This run uses the ASAP7 PDK with modified .lib files. The gates' delay, capacitance and power values were changed, so the results differ from those of the original ASAP7. The other PDK files (.lef, .gds, wire RC) are unchanged.

`config.mk`:
```
export PLATFORM = asap7
export DESIGN_NAME = beam_sum
export DESIGN_NICKNAME = d
export VERILOG_FILES = /design/src/rtl/beam_pkg.sv /design/src/rtl/beam_energy_acc.sv /design/src/rtl/beam_sum.sv
export SDC_FILE = /design/constraint.sdc
export NUM_CORES = 2
export LEC_CHECK = 0
export BUFFER_PORTS_ARGS = -buffer_cell BUFx2_ASAP7_75t_R
export CORE_ASPECT_RATIO = 0.6
export CORE_MARGIN = 1
export CORE_UTILIZATION = 30
export CORNER = TC
export CTS_CLUSTER_SIZE = 30
export DETAILED_ROUTE_END_ITERATION = 10
export SLEW_MARGIN = 0
export SYNTH_ARGS = -nofsm -noshare
export SYNTH_HDL_FRONTEND = slang
export SYNTH_SLANG_ARGS = --single-unit
export TC_NLDM_LIB_FILES = /design/modified/asap7sc7p5t_AO_RVT_TT_nldm_211120.lib /design/modified/asap7sc7p5t_INVBUF_RVT_TT_nldm_220122.lib /design/modified/asap7sc7p5t_OA_RVT_TT_nldm_211120.lib /design/modified/asap7sc7p5t_SIMPLE_RVT_TT_nldm_211120.lib /design/modified/asap7sc7p5t_SEQ_RVT_TT_nldm_220123.lib
```
`constraint.sdc`:
```
# times in ps, capacitances in fF
create_clock -name clk -period 2010 [get_ports clk]
set_input_delay 100.5 -clock clk [delete_from_list [all_inputs] [get_ports clk]]
set_output_delay 100.5 -clock clk [all_outputs]
set_load 2 [all_outputs]
```
`src/rtl/beam_pkg.sv`:
```
`default_nettype none
// +----------------------------------------------------------------------------+
// | beam_pkg : shared widths and channel helper for the 16-mic beamformer       |
// | Revision : 1.0                                                              |
// +----------------------------------------------------------------------------+
package beam_pkg;

    localparam int NUM_CH   = 16;
    localparam int DATA_W   = 19;
    localparam int CH_IDX_W = $clog2(NUM_CH);
    localparam int SUM_W    = DATA_W + CH_IDX_W;
    localparam int SQ_W     = 2 * DATA_W - 1;

    function automatic logic signed [DATA_W-1:0] get_ch(
        input logic [NUM_CH*DATA_W-1:0] bus,
        input int unsigned              idx
    );
        return bus[idx*DATA_W +: DATA_W];
    endfunction

endpackage
`default_nettype wire

```
`src/rtl/beam_energy_acc.sv`:
```
`default_nettype none
// +----------------------------------------------------------------------------+
// | beam_energy_acc : squares beam samples and integrates per-frame energy      |
// | Revision        : 1.0                                                       |
// +----------------------------------------------------------------------------+
module beam_energy_acc
    import beam_pkg::*;
#(
    parameter int ACC_W     = 48,
    parameter int FRAME_LEN = 1024
) (
    input  logic                     clk,
    input  logic                     rst,
    input  logic                     sum_valid,
    input  logic signed [DATA_W-1:0] sum_out,
    input  logic                     frame_restart,
    output logic                     energy_valid,
    output logic [ACC_W-1:0]         energy,
    output logic                     energy_sat
);

    localparam int                CNT_W    = $clog2(FRAME_LEN);
    localparam logic [CNT_W-1:0]  CNT_LAST = CNT_W'(FRAME_LEN - 1);

    logic [DATA_W-1:0] mag;
    logic [SQ_W-1:0]   sq_d, sq_q;
    logic              sq_vld_d, sq_vld_q;
    logic [ACC_W-1:0]  acc_d, acc_q;
    logic [CNT_W-1:0]  cnt_d, cnt_q;
    logic              sat_d, sat_q;
    logic [ACC_W-1:0]  energy_d, energy_q;
    logic              energy_sat_d, energy_sat_q;
    logic              energy_valid_d, energy_valid_q;
    logic [ACC_W:0]    acc_sum;
    logic              acc_ovf;
    logic [ACC_W-1:0]  acc_next;

    // Squaring the magnitude keeps the product unsigned and SQ_W bits wide.
    always_comb begin
        mag      = sum_out[DATA_W-1] ? DATA_W'(-sum_out) : DATA_W'(sum_out);
        acc_sum  = {1'b0, acc_q} + (ACC_W+1)'(sq_q);
        acc_ovf  = acc_sum[ACC_W];
        acc_next = acc_ovf ? {ACC_W{1'b1}} : acc_sum[ACC_W-1:0];
    end

    always_comb begin
        sq_d           = sq_q;
        sq_vld_d       = sum_valid;
        acc_d          = acc_q;
        cnt_d          = cnt_q;
        sat_d          = sat_q;
        energy_d       = energy_q;
        energy_sat_d   = energy_sat_q;
        energy_valid_d = 1'b0;
        if (sum_valid) begin
            sq_d = SQ_W'(mag) * SQ_W'(mag);
        end
        // Restart outranks any accumulate landing on the same edge, including the last one.
        if (frame_restart) begin
            acc_d = '0;
            cnt_d = '0;
            sat_d = 1'b0;
        end else if (sq_vld_q) begin
            if (cnt_q == CNT_LAST) begin
                energy_d       = acc_next;
                energy_sat_d   = sat_q | acc_ovf;
                energy_valid_d = 1'b1;
                acc_d          = '0;
                cnt_d          = '0;
                sat_d          = 1'b0;
            end else begin
                acc_d = acc_next;
                cnt_d = cnt_q + 1'b1;
                sat_d = sat_q | acc_ovf;
            end
        end
    end

    always_ff @(posedge clk or negedge rst) begin
        if (!rst) begin
            sq_q           <= '0;
            sq_vld_q       <= 1'b0;
            acc_q          <= '0;
            cnt_q          <= '0;
            sat_q          <= 1'b0;
            energy_q       <= '0;
            energy_sat_q   <= 1'b0;
            energy_valid_q <= 1'b0;
        end else begin
            sq_q           <= sq_d;
            sq_vld_q       <= sq_vld_d;
            acc_q          <= acc_d;
            cnt_q          <= cnt_d;
            sat_q          <= sat_d;
            energy_q       <= energy_d;
            energy_sat_q   <= energy_sat_d;
            energy_valid_q <= energy_valid_d;
        end
    end

    assign energy_valid = energy_valid_q;
    assign energy       = energy_q;
    assign energy_sat   = energy_sat_q;

endmodule
`default_nettype wire

```
`src/rtl/beam_sum.sv`:
```
`default_nettype none
// +----------------------------------------------------------------------------+
// | beam_sum : delay-and-sum combiner with rounded mean and frame energy        |
// | Revision : 1.0                                                              |
// +----------------------------------------------------------------------------+
module beam_sum #(
    parameter int NUM_CH    = beam_pkg::NUM_CH,
    parameter int DATA_W    = beam_pkg::DATA_W,
    parameter int ACC_W     = 48,
    parameter int FRAME_LEN = 1024
) (
    input  logic                                 clk,
    input  logic                                 rst,
    input  logic                                 in_valid,
    input  logic [NUM_CH*DATA_W-1:0]             pcm_in,
    input  logic [NUM_CH-1:0]                    ch_enable,
    input  logic                                 frame_restart,
    output logic                                 sum_full_valid,
    output logic signed [DATA_W+$clog2(NUM_CH)-1:0] sum_full,
    output logic                                 sum_valid,
    output logic signed [DATA_W-1:0]             sum_out,
    output logic                                 energy_valid,
    output logic [ACC_W-1:0]                     energy,
    output logic                                 energy_sat
);

    localparam int LVLS  = $clog2(NUM_CH);
    localparam int SUM_W = DATA_W + LVLS;

    logic signed [DATA_W-1:0] masked [NUM_CH];
    logic [LVLS:1]            tree_vld_d, tree_vld_q;
    logic signed [DATA_W-1:0] sum_out_d, sum_out_q;
    logic                     sum_valid_q;

    for (genvar c = 0; c < NUM_CH; c++) begin : g_mask
        assign masked[c] = ch_enable[c] ? pcm_in[c*DATA_W +: DATA_W] : '0;
    end

    // Level k holds NUM_CH>>k partial sums, each one bit wider than its inputs.
    for (genvar k = 1; k <= LVLS; k++) begin : g_lvl
        localparam int W = DATA_W + k;
        localparam int N = NUM_CH >> k;

        logic signed [W-2:0] src    [2*N];
        logic signed [W-1:0] node_d [N];
        logic signed [W-1:0] node_q [N];
        logic                load;

        if (k == 1) begin : g_src_in
            for (genvar j = 0; j < 2*N; j++) begin : g_src
                assign src[j] = masked[j];
            end
            assign load = in_valid;
        end else begin : g_src_lvl
            for (genvar j = 0; j < 2*N; j++) begin : g_src
                assign src[j] = g_lvl[k-1].node_q[j];
            end
            assign load = tree_vld_q[k-1];
        end

        always_comb begin
            for (int j = 0; j < N; j++) begin
                node_d[j] = {src[2*j][W-2], src[2*j]} + {src[2*j+1][W-2], src[2*j+1]};
            end
        end

        always_ff @(posedge clk or negedge rst) begin
            if (!rst) begin
                for (int j = 0; j < N; j++) begin
                    node_q[j] <= '0;
                end
            end else if (load) begin
                for (int j = 0; j < N; j++) begin
                    node_q[j] <= node_d[j];
                end
            end
        end
    end

    // floor((x + NUM_CH/2) / NUM_CH) equals the upper bits plus the bit just below them.
    always_comb begin
        tree_vld_d = {tree_vld_q[LVLS-1:1], in_valid};
        sum_out_d  = sum_out_q;
        if (sum_full_valid) begin
            sum_out_d = sum_full[SUM_W-1:LVLS] + {{(DATA_W-1){1'b0}}, sum_full[LVLS-1]};
        end
    end

    always_ff @(posedge clk or negedge rst) begin
        if (!rst) begin
            tree_vld_q  <= '0;
            sum_out_q   <= '0;
            sum_valid_q <= 1'b0;
        end else begin
            tree_vld_q  <= tree_vld_d;
            sum_out_q   <= sum_out_d;
            sum_valid_q <= sum_full_valid;
        end
    end

    assign sum_full_valid = tree_vld_q[LVLS];
    assign sum_full       = g_lvl[LVLS].node_q[0];
    assign sum_valid      = sum_valid_q;
    assign sum_out        = sum_out_q;

    beam_energy_acc #(
        .ACC_W     (ACC_W),
        .FRAME_LEN (FRAME_LEN)
    ) u_energy (
        .clk           (clk),
        .rst           (rst),
        .sum_valid     (sum_valid_q),
        .sum_out       (sum_out_q),
        .frame_restart (frame_restart),
        .energy_valid  (energy_valid),
        .energy        (energy),
        .energy_sat    (energy_sat)
    );

endmodule
`default_nettype wire

```
`asap7_excerpts/config.mk`:
```
# Excerpt of asap7/config.mk
# A value set with ?= is a default, which the design's own settings replace.
export DONT_USE_CELLS          = *x1p*_ASAP7* *xp*_ASAP7*
export DONT_USE_CELLS          += SDF* ICG*
export IO_PLACER_H             ?= M4
export IO_PLACER_V             ?= M5
export PLACE_DENSITY ?= 0.60
export MIN_ROUTING_LAYER       ?= M2
export MIN_CLK_ROUTING_LAYER   ?= M4
export MAX_ROUTING_LAYER       ?= M7
```
`asap7_excerpts/tech.lef`:
```
# Excerpt of asap7/lef/asap7_tech_1x_201209.lef
LAYER M2
  TYPE ROUTING ;
  DIRECTION HORIZONTAL ;
  WIDTH 0.018 ;
  PITCH 0.045 0.036 ;
END M2
LAYER M3
  TYPE ROUTING ;
  DIRECTION VERTICAL ;
  PITCH 0.036 ;
  WIDTH 0.018 ;
END M3
LAYER M4
  TYPE ROUTING ;
  DIRECTION HORIZONTAL ;
  PITCH 0.048 ;
  WIDTH 0.024 ;
END M4
LAYER M5
  TYPE ROUTING ;
  DIRECTION VERTICAL ;
  PITCH 0.048 ;
  WIDTH 0.024 ;
END M5
LAYER M6
  TYPE ROUTING ;
  DIRECTION HORIZONTAL ;
  PITCH 0.064 ;
  WIDTH 0.032 ;
END M6
LAYER M7
  TYPE ROUTING ;
  DIRECTION VERTICAL ;
  PITCH 0.064 ;
  WIDTH 0.032 ;
  TYPE ROUTING ;
  DIRECTION VERTICAL ;
END M7
# Excerpt of asap7/lef/asap7sc7p5t_28_R_1x_220121a.lef
SITE asap7sc7p5t
  CLASS CORE ;
  SIZE 0.054 BY 0.270 ;
END asap7sc7p5t
```
`asap7_excerpts/setRC.tcl`:
```
# Excerpt of asap7/setRC.tcl
# kohm/um and fF/um, for estimates until the routed wires are extracted.
set_layer_rc -layer M2 -resistance 4.62311E-02 -capacitance 1.84542E-01
set_layer_rc -layer M3 -resistance 3.63251E-02 -capacitance 1.53955E-01
set_layer_rc -layer M4 -resistance 2.03083E-02 -capacitance 1.89434E-01
set_layer_rc -layer M5 -resistance 1.93005E-02 -capacitance 1.71593E-01
set_layer_rc -layer M6 -resistance 1.18619E-02 -capacitance 1.76146E-01
set_layer_rc -layer M7 -resistance 1.25311E-02 -capacitance 1.47030E-01
set_wire_rc -signal -resistance 3.23151E-02 -capacitance 1.73323E-01
set_wire_rc -clock -resistance 5.13971E-02 -capacitance 1.44549E-01
```
`asap7_excerpts/modified/cells.lib`:
```
/* modified .lib: these are not the original PDK's values */
/* An excerpt, not the whole library; the values are the modified ones that the flow read. Cells:
   for some kinds of gate, the type with the most instances after synthesis. It also covers part of
   the worst setup path after layout. Some of that path's arcs have their delay table, with only the
   index points near the path's slews and loads. Where several tables fit an arc's edges, the
   slowest sets its delay; tables that set no delay on this path are left out. The other tables are
   samples, cut to their first index points. Units and nominal conditions, the same in each file,
   are given once. Other cells, attributes and tables are omitted. */
/* /design/modified/asap7sc7p5t_AO_RVT_TT_nldm_211120.lib (modified) */
library (asap7sc7p5t_AO_RVT_TT_nldm_211120) {
  delay_model : table_lookup;
  capacitive_load_unit (1,ff);
  leakage_power_unit : "1pW";
  time_unit : "1ps";
  voltage_unit : "1V";
  nom_voltage : 0.7;
  lu_table_template (delay_template_7x7_x1) {
    variable_1 : input_net_transition;
    variable_2 : total_output_net_capacitance;
  }
  cell (AO21x1_ASAP7_75t_R) {
    area : 0.08748;
    leakage_power () {
      value : 57.0265;
    }
    pin (Y) {
      direction : output;
      function : "(A1 * A2) + (B)";
      max_capacitance : 46.08;
    }
    pin (A1) {
      direction : input;
      capacitance : 0.644989;
    }
    pin (A2) {
      direction : input;
      capacitance : 0.661223;
    }
    pin (B) {
      direction : input;
      capacitance : 0.662055;
    }
  }
  cell (AOI21x1_ASAP7_75t_R) {
    area : 0.11664;
    pin (Y) {
      direction : output;
      function : "(!A1 * !B) + (!A2 * !B)";
      max_capacitance : 23.04;
      timing () {
        related_pin : "A1";
        timing_sense : negative_unate;
        timing_type : combinational;
        cell_fall (delay_template_7x7_x1) {
          index_1 ("160, 320");
          index_2 ("0.36, 0.72");
          values ( \
            "38.7238, 44.4983", \
            "49.4943, 57.259" \
          );
        }
      }
    }
    pin (A1) {
      direction : input;
      capacitance : 1.29052;
    }
    pin (A2) {
      direction : input;
      capacitance : 1.11742;
    }
    pin (B) {
      direction : input;
      capacitance : 1.31587;
    }
  }
}
/* /design/modified/asap7sc7p5t_INVBUF_RVT_TT_nldm_220122.lib (modified) */
library (asap7sc7p5t_INVBUF_RVT_TT_nldm_211120) {
  lu_table_template (delay_template_7x7_x1) {
    variable_1 : input_net_transition;
    variable_2 : total_output_net_capacitance;
  }
  cell (BUFx2_ASAP7_75t_R) {
    area : 0.0729;
    leakage_power () {
      value : 80.4913;
    }
    pin (Y) {
      direction : output;
      function : "A";
      max_capacitance : 92.16;
      timing () {
        related_pin : "A";
        timing_sense : positive_unate;
        timing_type : combinational;
        cell_rise (delay_template_7x7_x1) {
          index_1 ("5, 10, 20");
          index_2 ("1.44, 2.88, 5.76");
          values ( \
            "31.3646, 37.5053, 48.5709", \
            "34.6569, 40.6686, 51.937", \
            "40.6401, 46.6925, 57.7092" \
          );
        }
      }
    }
    pin (A) {
      direction : input;
      capacitance : 0.68922;
    }
  }
  cell (INVx1_ASAP7_75t_R) {
    area : 0.04374;
    leakage_power () {
      value : 23.533;
    }
    pin (Y) {
      direction : output;
      function : "!A";
      max_capacitance : 46.08;
      timing () {
        related_pin : "A";
        timing_sense : negative_unate;
        timing_type : combinational;
        cell_fall (delay_template_7x7_x1) {
          index_1 ("40, 80");
          index_2 ("0.72, 1.44, 2.88, 5.76");
          values ( \
            "17.117, 22.9912, 31.7123, 45.2132", \
            "22.3912, 30.5961, 42.8236, 60.8138" \
          );
        }
      }
    }
    pin (A) {
      direction : input;
      capacitance : 0.787309;
    }
  }
}
/* /design/modified/asap7sc7p5t_OA_RVT_TT_nldm_211120.lib (modified) */
library (asap7sc7p5t_OA_RVT_TT_nldm_211120) {
  lu_table_template (delay_template_7x7_x1) {
    variable_1 : input_net_transition;
    variable_2 : total_output_net_capacitance;
  }
  cell (OA21x2_ASAP7_75t_R) {
    area : 0.10206;
    leakage_power () {
      value : 124.475;
    }
    pin (Y) {
      direction : output;
      function : "(A1 * B) + (A2 * B)";
      max_capacitance : 92.16;
    }
    pin (A1) {
      direction : input;
      capacitance : 0.510309;
    }
    pin (A2) {
      direction : input;
      capacitance : 0.5381;
    }
    pin (B) {
      direction : input;
      capacitance : 0.526842;
    }
  }
  cell (OAI21x1_ASAP7_75t_R) {
    area : 0.11664;
    pin (Y) {
      direction : output;
      function : "(!A1 * !A2) + (!B)";
      max_capacitance : 46.08;
      timing () {
        related_pin : "A2";
        timing_sense : negative_unate;
        timing_type : combinational;
        cell_rise (delay_template_7x7_x1) {
          index_1 ("10, 20");
          index_2 ("0.72, 1.44");
          values ( \
            "14.9644, 18.6047", \
            "18.1226, 22.0271" \
          );
        }
      }
    }
    pin (A1) {
      direction : input;
      capacitance : 1.02341;
    }
    pin (A2) {
      direction : input;
      capacitance : 0.876297;
    }
    pin (B) {
      direction : input;
      capacitance : 1.15063;
    }
  }
}
/* /design/modified/asap7sc7p5t_SIMPLE_RVT_TT_nldm_211120.lib (modified) */
library (asap7sc7p5t_SIMPLE_RVT_TT_nldm_211120) {
  lu_table_template (delay_template_7x7_x1) {
    variable_1 : input_net_transition;
    variable_2 : total_output_net_capacitance;
  }
  power_lut_template (power_template_7x7_x1) {
    variable_1 : input_transition_time;
    variable_2 : total_output_net_capacitance;
  }
  cell (AND2x2_ASAP7_75t_R) {
    area : 0.08748;
    leakage_power () {
      value : 68.9016;
    }
    pin (Y) {
      direction : output;
      function : "(A * B)";
      max_capacitance : 92.16;
      timing () {
        related_pin : "B";
        timing_sense : positive_unate;
        timing_type : combinational;
        cell_fall (delay_template_7x7_x1) {
          index_1 ("20, 40, 80, 160");
          index_2 ("1.44, 2.88, 5.76, 11.52");
          values ( \
            "40.2146, 45.3154, 54.0763, 70.0202", \
            "50.8738, 56.1516, 64.8854, 80.9563", \
            "65.8871, 71.5098, 80.7479, 97.0474", \
            "86.9626, 93.2489, 103.166, 119.884" \
          );
        }
      }
      internal_power () {
        related_pin : "B";
        rise_power (power_template_7x7_x1) {
          index_1 ("5, 10, 20");
          index_2 ("1.44, 2.88, 5.76");
          values ( \
            "0.32568, 0.340425, 0.355522", \
            "0.31939, 0.333972, 0.349416", \
            "0.308059, 0.316522, 0.32999" \
          );
        }
      }
    }
    pin (A) {
      direction : input;
      capacitance : 0.579991;
    }
    pin (B) {
      direction : input;
      capacitance : 0.631586;
    }
  }
  cell (FAx1_ASAP7_75t_R) {
    area : 0.20412;
    pin (CON) {
      direction : output;
      function : "(!A * !B) + (!A * !CI) + (!B * !CI)";
      max_capacitance : 46.08;
      timing () {
        related_pin : "A";
        timing_sense : negative_unate;
        timing_type : combinational;
        when : "(B * !CI)";
        cell_rise (delay_template_7x7_x1) {
          index_1 ("40, 80");
          index_2 ("1.44, 2.88");
          values ( \
            "55.0935, 73.0359", \
            "68.8104, 88.9867" \
          );
        }
      }
    }
    pin (SN) {
      direction : output;
      function : "(A * B * !CI) + (A * !B * CI) + (!A * B * CI) + (!A * !B * !CI)";
      max_capacitance : 46.08;
    }
    pin (A) {
      direction : input;
      capacitance : 1.99139;
    }
    pin (B) {
      direction : input;
      capacitance : 2.17641;
    }
    pin (CI) {
      direction : input;
      capacitance : 1.62896;
    }
  }
  cell (MAJx2_ASAP7_75t_R) {
    area : 0.13122;
    leakage_power () {
      value : 68.8243;
    }
    pin (Y) {
      direction : output;
      function : "(A * B) + (A * C) + (B * C)";
      max_capacitance : 92.16;
    }
    pin (A) {
      direction : input;
      capacitance : 0.651404;
    }
    pin (B) {
      direction : input;
      capacitance : 1.2292;
    }
    pin (C) {
      direction : input;
      capacitance : 1.04532;
    }
  }
  cell (NAND2x1_ASAP7_75t_R) {
    area : 0.08748;
    leakage_power () {
      value : 47.4425;
    }
    pin (Y) {
      direction : output;
      function : "(!A) + (!B)";
      max_capacitance : 46.08;
      timing () {
        related_pin : "A";
        timing_sense : negative_unate;
        timing_type : combinational;
        cell_rise (delay_template_7x7_x1) {
          index_1 ("5, 10, 20");
          index_2 ("0.72, 1.44");
          values ( \
            "13.1789, 16.9435", \
            "15.3575, 19.2456", \
            "20.0034, 23.8182" \
          );
        }
      }
    }
    pin (A) {
      direction : input;
      capacitance : 1.0991;
    }
    pin (B) {
      direction : input;
      capacitance : 1.09927;
    }
  }
  cell (NOR2x1_ASAP7_75t_R) {
    area : 0.08748;
    leakage_power () {
      value : 34.4664;
    }
    pin (Y) {
      direction : output;
      function : "(!A * !B)";
      max_capacitance : 46.08;
      timing () {
        related_pin : "A";
        timing_sense : negative_unate;
        timing_type : combinational;
        cell_rise (delay_template_7x7_x1) {
          index_1 ("5, 10");
          index_2 ("0.72, 1.44, 2.88");
          values ( \
            "15.8584, 20.6524, 30.0966", \
            "18.4276, 23.2594, 32.7527" \
          );
        }
      }
    }
    pin (A) {
      direction : input;
      capacitance : 1.17159;
    }
    pin (B) {
      direction : input;
      capacitance : 1.1901;
    }
  }
  cell (OR2x2_ASAP7_75t_R) {
    area : 0.08748;
    leakage_power () {
      value : 87.1079;
    }
    pin (Y) {
      direction : output;
      function : "(A) + (B)";
      max_capacitance : 92.16;
      timing () {
        related_pin : "A";
        timing_sense : positive_unate;
        timing_type : combinational;
        cell_rise (delay_template_7x7_x1) {
          index_1 ("5, 10, 20");
          index_2 ("1.44, 2.88, 5.76");
          values ( \
            "19.8115, 23.424, 29.8863", \
            "21.7005, 25.3301, 31.7953", \
            "25.3062, 28.8889, 35.3515" \
          );
        }
      }
    }
    pin (A) {
      direction : input;
      capacitance : 0.486448;
    }
    pin (B) {
      direction : input;
      capacitance : 0.499933;
    }
  }
  cell (TIEHIx1_ASAP7_75t_R) {
    area : 0.04374;
    leakage_power () {
      value : 0.499795;
    }
    pin (H) {
      direction : output;
      function : "1";
    }
  }
  cell (XNOR2x2_ASAP7_75t_R) {
    area : 0.16038;
    leakage_power () {
      value : 167.941;
    }
    pin (Y) {
      direction : output;
      function : "(A * B) + (!A * !B)";
      max_capacitance : 92.16;
      timing () {
        related_pin : "B";
        timing_sense : negative_unate;
        timing_type : combinational;
        when : "!A";
        cell_fall (delay_template_7x7_x1) {
          index_1 ("5, 10, 20, 40");
          index_2 ("1.44, 2.88, 5.76, 11.52, 23.04");
          values ( \
            "45.3922, 50.2525, 58.1544, 71.8505, 97.346", \
            "47.3654, 52.1807, 60.0897, 73.7686, 99.2841", \
            "50.8568, 55.7044, 63.6029, 77.2832, 102.786", \
            "56.0752, 60.9164, 68.8085, 82.4897, 107.982" \
          );
        }
      }
      internal_power () {
        related_pin : "B";
        when : "!A";
        rise_power (power_template_7x7_x1) {
          index_1 ("5, 10, 20");
          index_2 ("1.44, 2.88, 5.76");
          values ( \
            "0.773712, 0.786096, 0.798265", \
            "0.767457, 0.779327, 0.791051", \
            "0.758245, 0.770116, 0.782506" \
          );
        }
      }
    }
    pin (A) {
      direction : input;
      capacitance : 1.07965;
    }
    pin (B) {
      direction : input;
      capacitance : 1.04379;
    }
  }
}
/* /design/modified/asap7sc7p5t_SEQ_RVT_TT_nldm_220123.lib (modified) */
library (asap7sc7p5t_SEQ_RVT_TT_nldm_220123) {
  lu_table_template (delay_template_7x7) {
    variable_1 : input_net_transition;
    variable_2 : total_output_net_capacitance;
  }
  power_lut_template (passive_power_template_7x1) {
    variable_1 : input_transition_time;
  }
  cell (DFFASRHQNx1_ASAP7_75t_R) {
    area : 0.37908;
    leakage_power () {
      value : 100.994;
    }
    pin (QN) {
      direction : output;
      function : "IQN";
      max_capacitance : 46.08;
      timing () {
        related_pin : "CLK";
        timing_sense : non_unate;
        timing_type : rising_edge;
        cell_rise (delay_template_7x7) {
          index_1 ("10, 20, 40");
          index_2 ("11.52, 23.04");
          values ( \
            "148.215, 213.079", \
            "152.979, 217.624", \
            "160.81, 225.676" \
          );
        }
      }
    }
    pin (CLK) {
      direction : input;
      capacitance : 0.393464;
      internal_power () {
        when : "(!D * !RESETN * !SETN * !QN)";
        rise_power (passive_power_template_7x1) {
          index_1 ("5, 10");
          values ( \
            "0.515337, 0.509728" \
          );
        }
      }
    }
    pin (D) {
      direction : input;
      capacitance : 0.477427;
    }
    pin (RESETN) {
      direction : input;
      capacitance : 0.628821;
    }
    pin (SETN) {
      direction : input;
      capacitance : 0.917532;
    }
    ff (IQN,IQNN) {
      clear : "!SETN";
      clocked_on : "CLK";
      next_state : "!D";
      preset : "!RESETN";
    }
  }
}
```
Results with the modified .lib:
; ---- Cells and area after synthesis, for the excerpt's cell types
[synth_cells_by_type]
columns = lib_cell, count, area_um2
row1 = INVx1, 569, 24.888
row2 = AND2x2, 510, 44.615
row3 = DFFASRHQNx1, 481, 182.337
row4 = XNOR2x2, 449, 72.011
row5 = NAND2x1, 411, 35.954
row6 = OA21x2, 350, 35.721
row7 = MAJx2, 314, 41.203
row8 = FAx1, 269, 54.908
row9 = AO21x1, 228, 19.945
row10 = BUFx2, 184, 13.414
row11 = AOI21x1, 110, 12.830
row12 = OR2x2, 98, 8.573
row13 = NOR2x1, 79, 6.911
row14 = OAI21x1, 77, 8.981
row15 = TIEHIx1, 1, 0.044
row16 = types not in the excerpt (36), 727, 92.393
row17 = total, 4857, 654.729

; ---- Worst setup path after layout, arc by arc
; With extracted wires. A load is pins plus wire; the timer also models wire resistance, so a delay can differ from the table's value at that load.
[layout_launch]
path_kind = register -> register
launch_clock_arrival_ps = 181.2
[layout_path_arcs]
columns = lib_cell, pins, edges, input_wire_delay_ps, input_transition_ps, fanout, output_load_fF, arc_delay_ps
row1 = DFFASRHQNx1, CLK->QN, rise->rise, 0.0, 31.7, 14, 14.34, 172.2
row2 = AO31x2, B->Y, rise->rise, 3.1, 198.9, 2, 2.35, 108.7
row3 = XNOR2x2, B->Y, rise->fall, 0.2, 38.7, 12, 12.26, 81.4
row4 = AND2x2, B->Y, fall->fall, 2.4, 69.1, 2, 5.48, 75.2
row5 = FAx1, A->CON, fall->rise, 1.0, 41.9, 1, 2.20, 65.3
row6 = FAx1, CON->SN, rise->fall, 0.0, 93.2, 2, 2.26, 60.3
row7 = INVx1, A->Y, fall->rise, 0.3, 111.1, 3, 4.23, 67.9
row8 = FAx1, B->CON, rise->fall, 0.3, 83.9, 1, 2.43, 76.7
row9 = FAx1, CON->SN, fall->rise, 0.0, 87.4, 1, 0.92, 49.9
row10 = INVx1, A->Y, rise->fall, 0.1, 72.1, 1, 1.74, 31.4
row11 = FAx1, CI->CON, fall->rise, 0.2, 36.5, 2, 1.94, 60.2
row12 = FAx1, CON->SN, rise->fall, 0.0, 87.0, 2, 1.85, 54.1
row13 = [... 6 more ...], -, -, -, -, -, -, -
row14 = AOI21x1, A1->Y, rise->fall, 0.4, 167.9, 1, 0.55, 42.3
row15 = OA211x2, A1->Y, fall->fall, 0.0, 55.2, 2, 1.55, 55.7
row16 = OA211x2, A1->Y, fall->fall, 0.3, 20.3, 3, 3.97, 53.0
row17 = AOI221x1, B2->Y, fall->rise, 0.9, 32.1, 3, 3.56, 61.8
row18 = OA31x2, A2->Y, rise->rise, 0.6, 102.0, 2, 2.02, 65.5
row19 = OA21x2, A1->Y, rise->rise, 0.2, 22.5, 3, 2.55, 37.5
row20 = OA21x2, A1->Y, rise->rise, 0.3, 22.0, 3, 2.65, 37.6
row21 = AO21x1, A2->Y, rise->rise, 0.3, 22.5, 1, 0.76, 36.5
row22 = AO21x1, A2->Y, rise->rise, 0.1, 19.0, 2, 1.82, 43.1
row23 = OA33x2, B3->Y, rise->rise, 0.1, 34.6, 1, 1.23, 41.7
row24 = XNOR2x2, B->Y, rise->fall, 0.1, 15.5, 1, 1.17, 48.4
row25 = OAI21x1, A2->Y, fall->rise, 0.1, 14.5, 1, 0.57, 15.6
[layout_path_end]
arrival_ps = 2077.9
t_required_ps = 2163.0
setup_slack_ps = 85.1

Results with the modified .lib:
==> results.sh <==
export IMPL_dp_slack_ps=90.6
export IMPL_min_path_cells=4
export IMPL_cts_clk_slew_worst_paths_ps=42
export IMPL_min_period_over_period_pct=95.8
export IMPL_insertion_delay_ps=192
export IMPL_slew_violations=0
export IMPL_place_congestion=0.573
export IMPL_synthCells=4857
export IMPL_gr_total_overflow=0
export IMPL_area_growth_pct=10.9
export IMPL_remaining_drc_errors=0
export IMPL_grt_pass1_wl_um=23400
export IMPL_n_antenna_cell=0
export IMPL_io_buffers=417
export IMPL_firstDrtPassIters=5
export IMPL_die_h_um=38.2
export IMPL_crit_top_cell="FAx1"
export IMPL_max_stage_delay_ps=176
export IMPL_fillCellCount=10028
export IMPL_wl_m2_um=6400
export IMPL_hold_ws_ps=21.8
export IMPL_avgSynthCellArea_um2=0.135
export IMPL_cts_buffer_depth=3
export IMPL_die_area_um2=2380
export IMPL_route_m4_wl_um=959
export IMPL_num_vias=45157
export IMPL_layout_commonest_cell="INVx1"
export IMPL_cts_max_level=1
export IMPL_vias_per_cell=7.36
export IMPL_cts_sinks=481
export IMPL_cp_num_cells=25
export IMPL_hold_path_class="in2reg"
export IMPL_yosys_warnings=1
export IMPL_required_ps=2163
export IMPL_rr_worst_depth=25
export IMPL_num_rows=133
export IMPL_yosys_register_bits=481
export IMPL_cap_violations=0
export IMPL_numCtsBuffers=23
export IMPL_ys_seq_area_share_pct=27.8
export IMPL_setup_ws_ps=85.1
export IMPL_path_class="reg2reg"
export IMPL_synth_cell_type_count=51
export IMPL_core_area_um2=2160
export IMPL_ios=418
export IMPL_synth_area_um2=655
export IMPL_fin_setup_tns_ps=0
export IMPL_cts_tree="done"
export IMPL_nets=6309
export IMPL_first_global_vias=41495
export IMPL_critical_path_buf_inv_count=3
export IMPL_grt_start_max_net_pins=71
export IMPL_rsz0062_at_grt="false"
export IMPL_max_slew_margin_pct=15.3
export IMPL_cts_root_buf="BUFx16f"
export IMPL_wl_per_cell_um=2.53
export IMPL_final_cell_mix="INVx1, AND2x2, BUFx2, DFFASRHQNx1, TIEHIx1"
export IMPL_async_reset_ff_share_pct=100
export IMPL_start_util_pct=30.3
export IMPL_skew_ps=24.4
export IMPL_status="finished clean"
export IMPL_cp_end_kind="flop"
export IMPL_fin_util_pct=33.6
export IMPL_setup_violations_final=0
export IMPL_fin_crit_ps=1925
export IMPL_crit_path_start_kind="flop"
export IMPL_hold_violations=0
export IMPL_slowest_stage="FAx1"
export IMPL_worstMarginPinSlew_ps=271
export IMPL_wl_m3_um=7710
export IMPL_drive_above_1_share_pct=45.7
export IMPL_wl_um=15500
export IMPL_worstPathMaxFanout=14
export IMPL_path_delay_family="adder cells"
export IMPL_hpwlAfterDp_um=12700
export IMPL_arrival_ps=2078
export IMPL_track_usage_pct=7.69
export IMPL_die_width_um=62.3
export IMPL_antenna_left=0
export IMPL_drt_iter0_drc=1106
export IMPL_yosys_most_used_dff="DFFASRHQNx1"
export IMPL_clock_fmax_mhz=520
per-layer routing:
metal	part of all wire [%]	GRT usage, %	up-vias
M1	-	-	16467
M2	41	19.0	26192
M3	50	16.0	2121
M4	6.2	1.13	377
M5	2.9	1.12	0
M6	0	0	0
M7	0	0	-
sequential cells by signal, indices dropped and copies added (netlist names), 4 cells and up:
register         cells
u_energy.acc_q      48
u_energy.cnt_q      10
sum_full            23
sum_out             19
tree_vld_q           4
u_energy.sq_q       36
u_energy.energy     48
g_lvl.node_q       288
cells by family after synthesis:
kind of cell / count (synthesis) / share of synthesized area [%]
other: 1 / 0.00668
AND/OR/NAND/NOR: 1398 / 19.1
AO/OA/AOI/OAI: 951 / 15.7
flip-flops: 481 / 27.8
buffers and inverters: 766 / 6.12
adder cells (fa/ha/maj): 583 / 14.7
XOR/XNOR: 677 / 16.6
cell type report:
| cell class | count | area, µm² | share of cell area [%] |
|---|---|---|---|
| clock buffer | 29 | 10.4 | 1.43 |
| clock inverter | 13 | 1.30 | 0.179 |
| inverter | 569 | 25.0 | 3.44 |
| multi-input combinational | 3609 | 432 | 59.5 |
| sequential | 481 | 182 | 25.1 |
| tap | 401 | 11.7 | 1.61 |
| tie | 481 | 21.0 | 2.90 |
| timing repair buffer | 551 | 42.0 | 5.79 |
final timing paths:
path	startpoint	end	slack [ps]
worst max-delay path	sum_out[18]	u_energy.sq_q[32]	85
worst min register to register	u_energy.energy[42]	u_energy.energy[42]	89
min in group asynchronous	rst	u_energy.acc_q[30]	45
worst max register to register	sum_out[18]	u_energy.sq_q[32]	85
worst min-delay path	pcm_in[208]	g_lvl[1].node_q[59]	22
max in group asynchronous	rst	g_lvl[1].node_q[22]	1560
Yosys cell counts (all sizes together) (7+ instances only):
| cell | n | share of area (%) |
|---|---|---|
| XOR2 | 228 | 5.6 |
| XNOR2 | 449 | 11 |
| AND2 | 512 | 6.9 |
| NOR2 | 80 | 1.1 |
| OA22 | 10 | 0.22 |
| AO32 | 63 | 1.1 |
| BUF | 197 | 2.3 |
| OR3 | 66 | 0.88 |
| OA211 | 34 | 0.61 |
| OAI22 | 11 | 0.24 |
| INV | 569 | 3.8 |
| AND4 | 39 | 0.61 |
| MAJ | 314 | 6.3 |
| AO22 | 20 | 0.40 |
| AOI22 | 12 | 0.27 |
| NAND2 | 411 | 5.5 |
| OA21 | 350 | 5.5 |
| AOI21 | 110 | 2.0 |
| OR5 | 12 | 0.21 |
| AND3 | 139 | 1.9 |
| OAI21 | 77 | 1.4 |
| FA | 269 | 8.4 |
| OR4 | 19 | 0.30 |
| AO221 | 13 | 0.30 |
| AND5 | 14 | 0.25 |
| DFFASRHQN | 481 | 28 |
| AO21 | 229 | 3.1 |
| OA31 | 7 | 0.23 |
| OR2 | 98 | 1.3 |
tightest hold or removal path, cell delays in order:
cell and delay [ps]:
BUFx2 28, NAND2x1 20, FAx1 43, AO21x1 51
through the flow:
stage,std cells,cell area [µm²]
2_1_floorplan,5337,676
3_3_place_gp,6029,710
3_5_place_dp,6029,710
4_1_cts,6134,726
5_1_grt,6134,726
6_report,6134,726
repair_timing:
action / in CTS / in global routing
hold buffers: 63 / 0
setup buffers: 0 / 0
endpoints found under the hold margin: 101 / 0
Power is left out: the tool's default activity adds up to more than one toggle a clock period on the data nets, which glitch-free logic cannot reach.
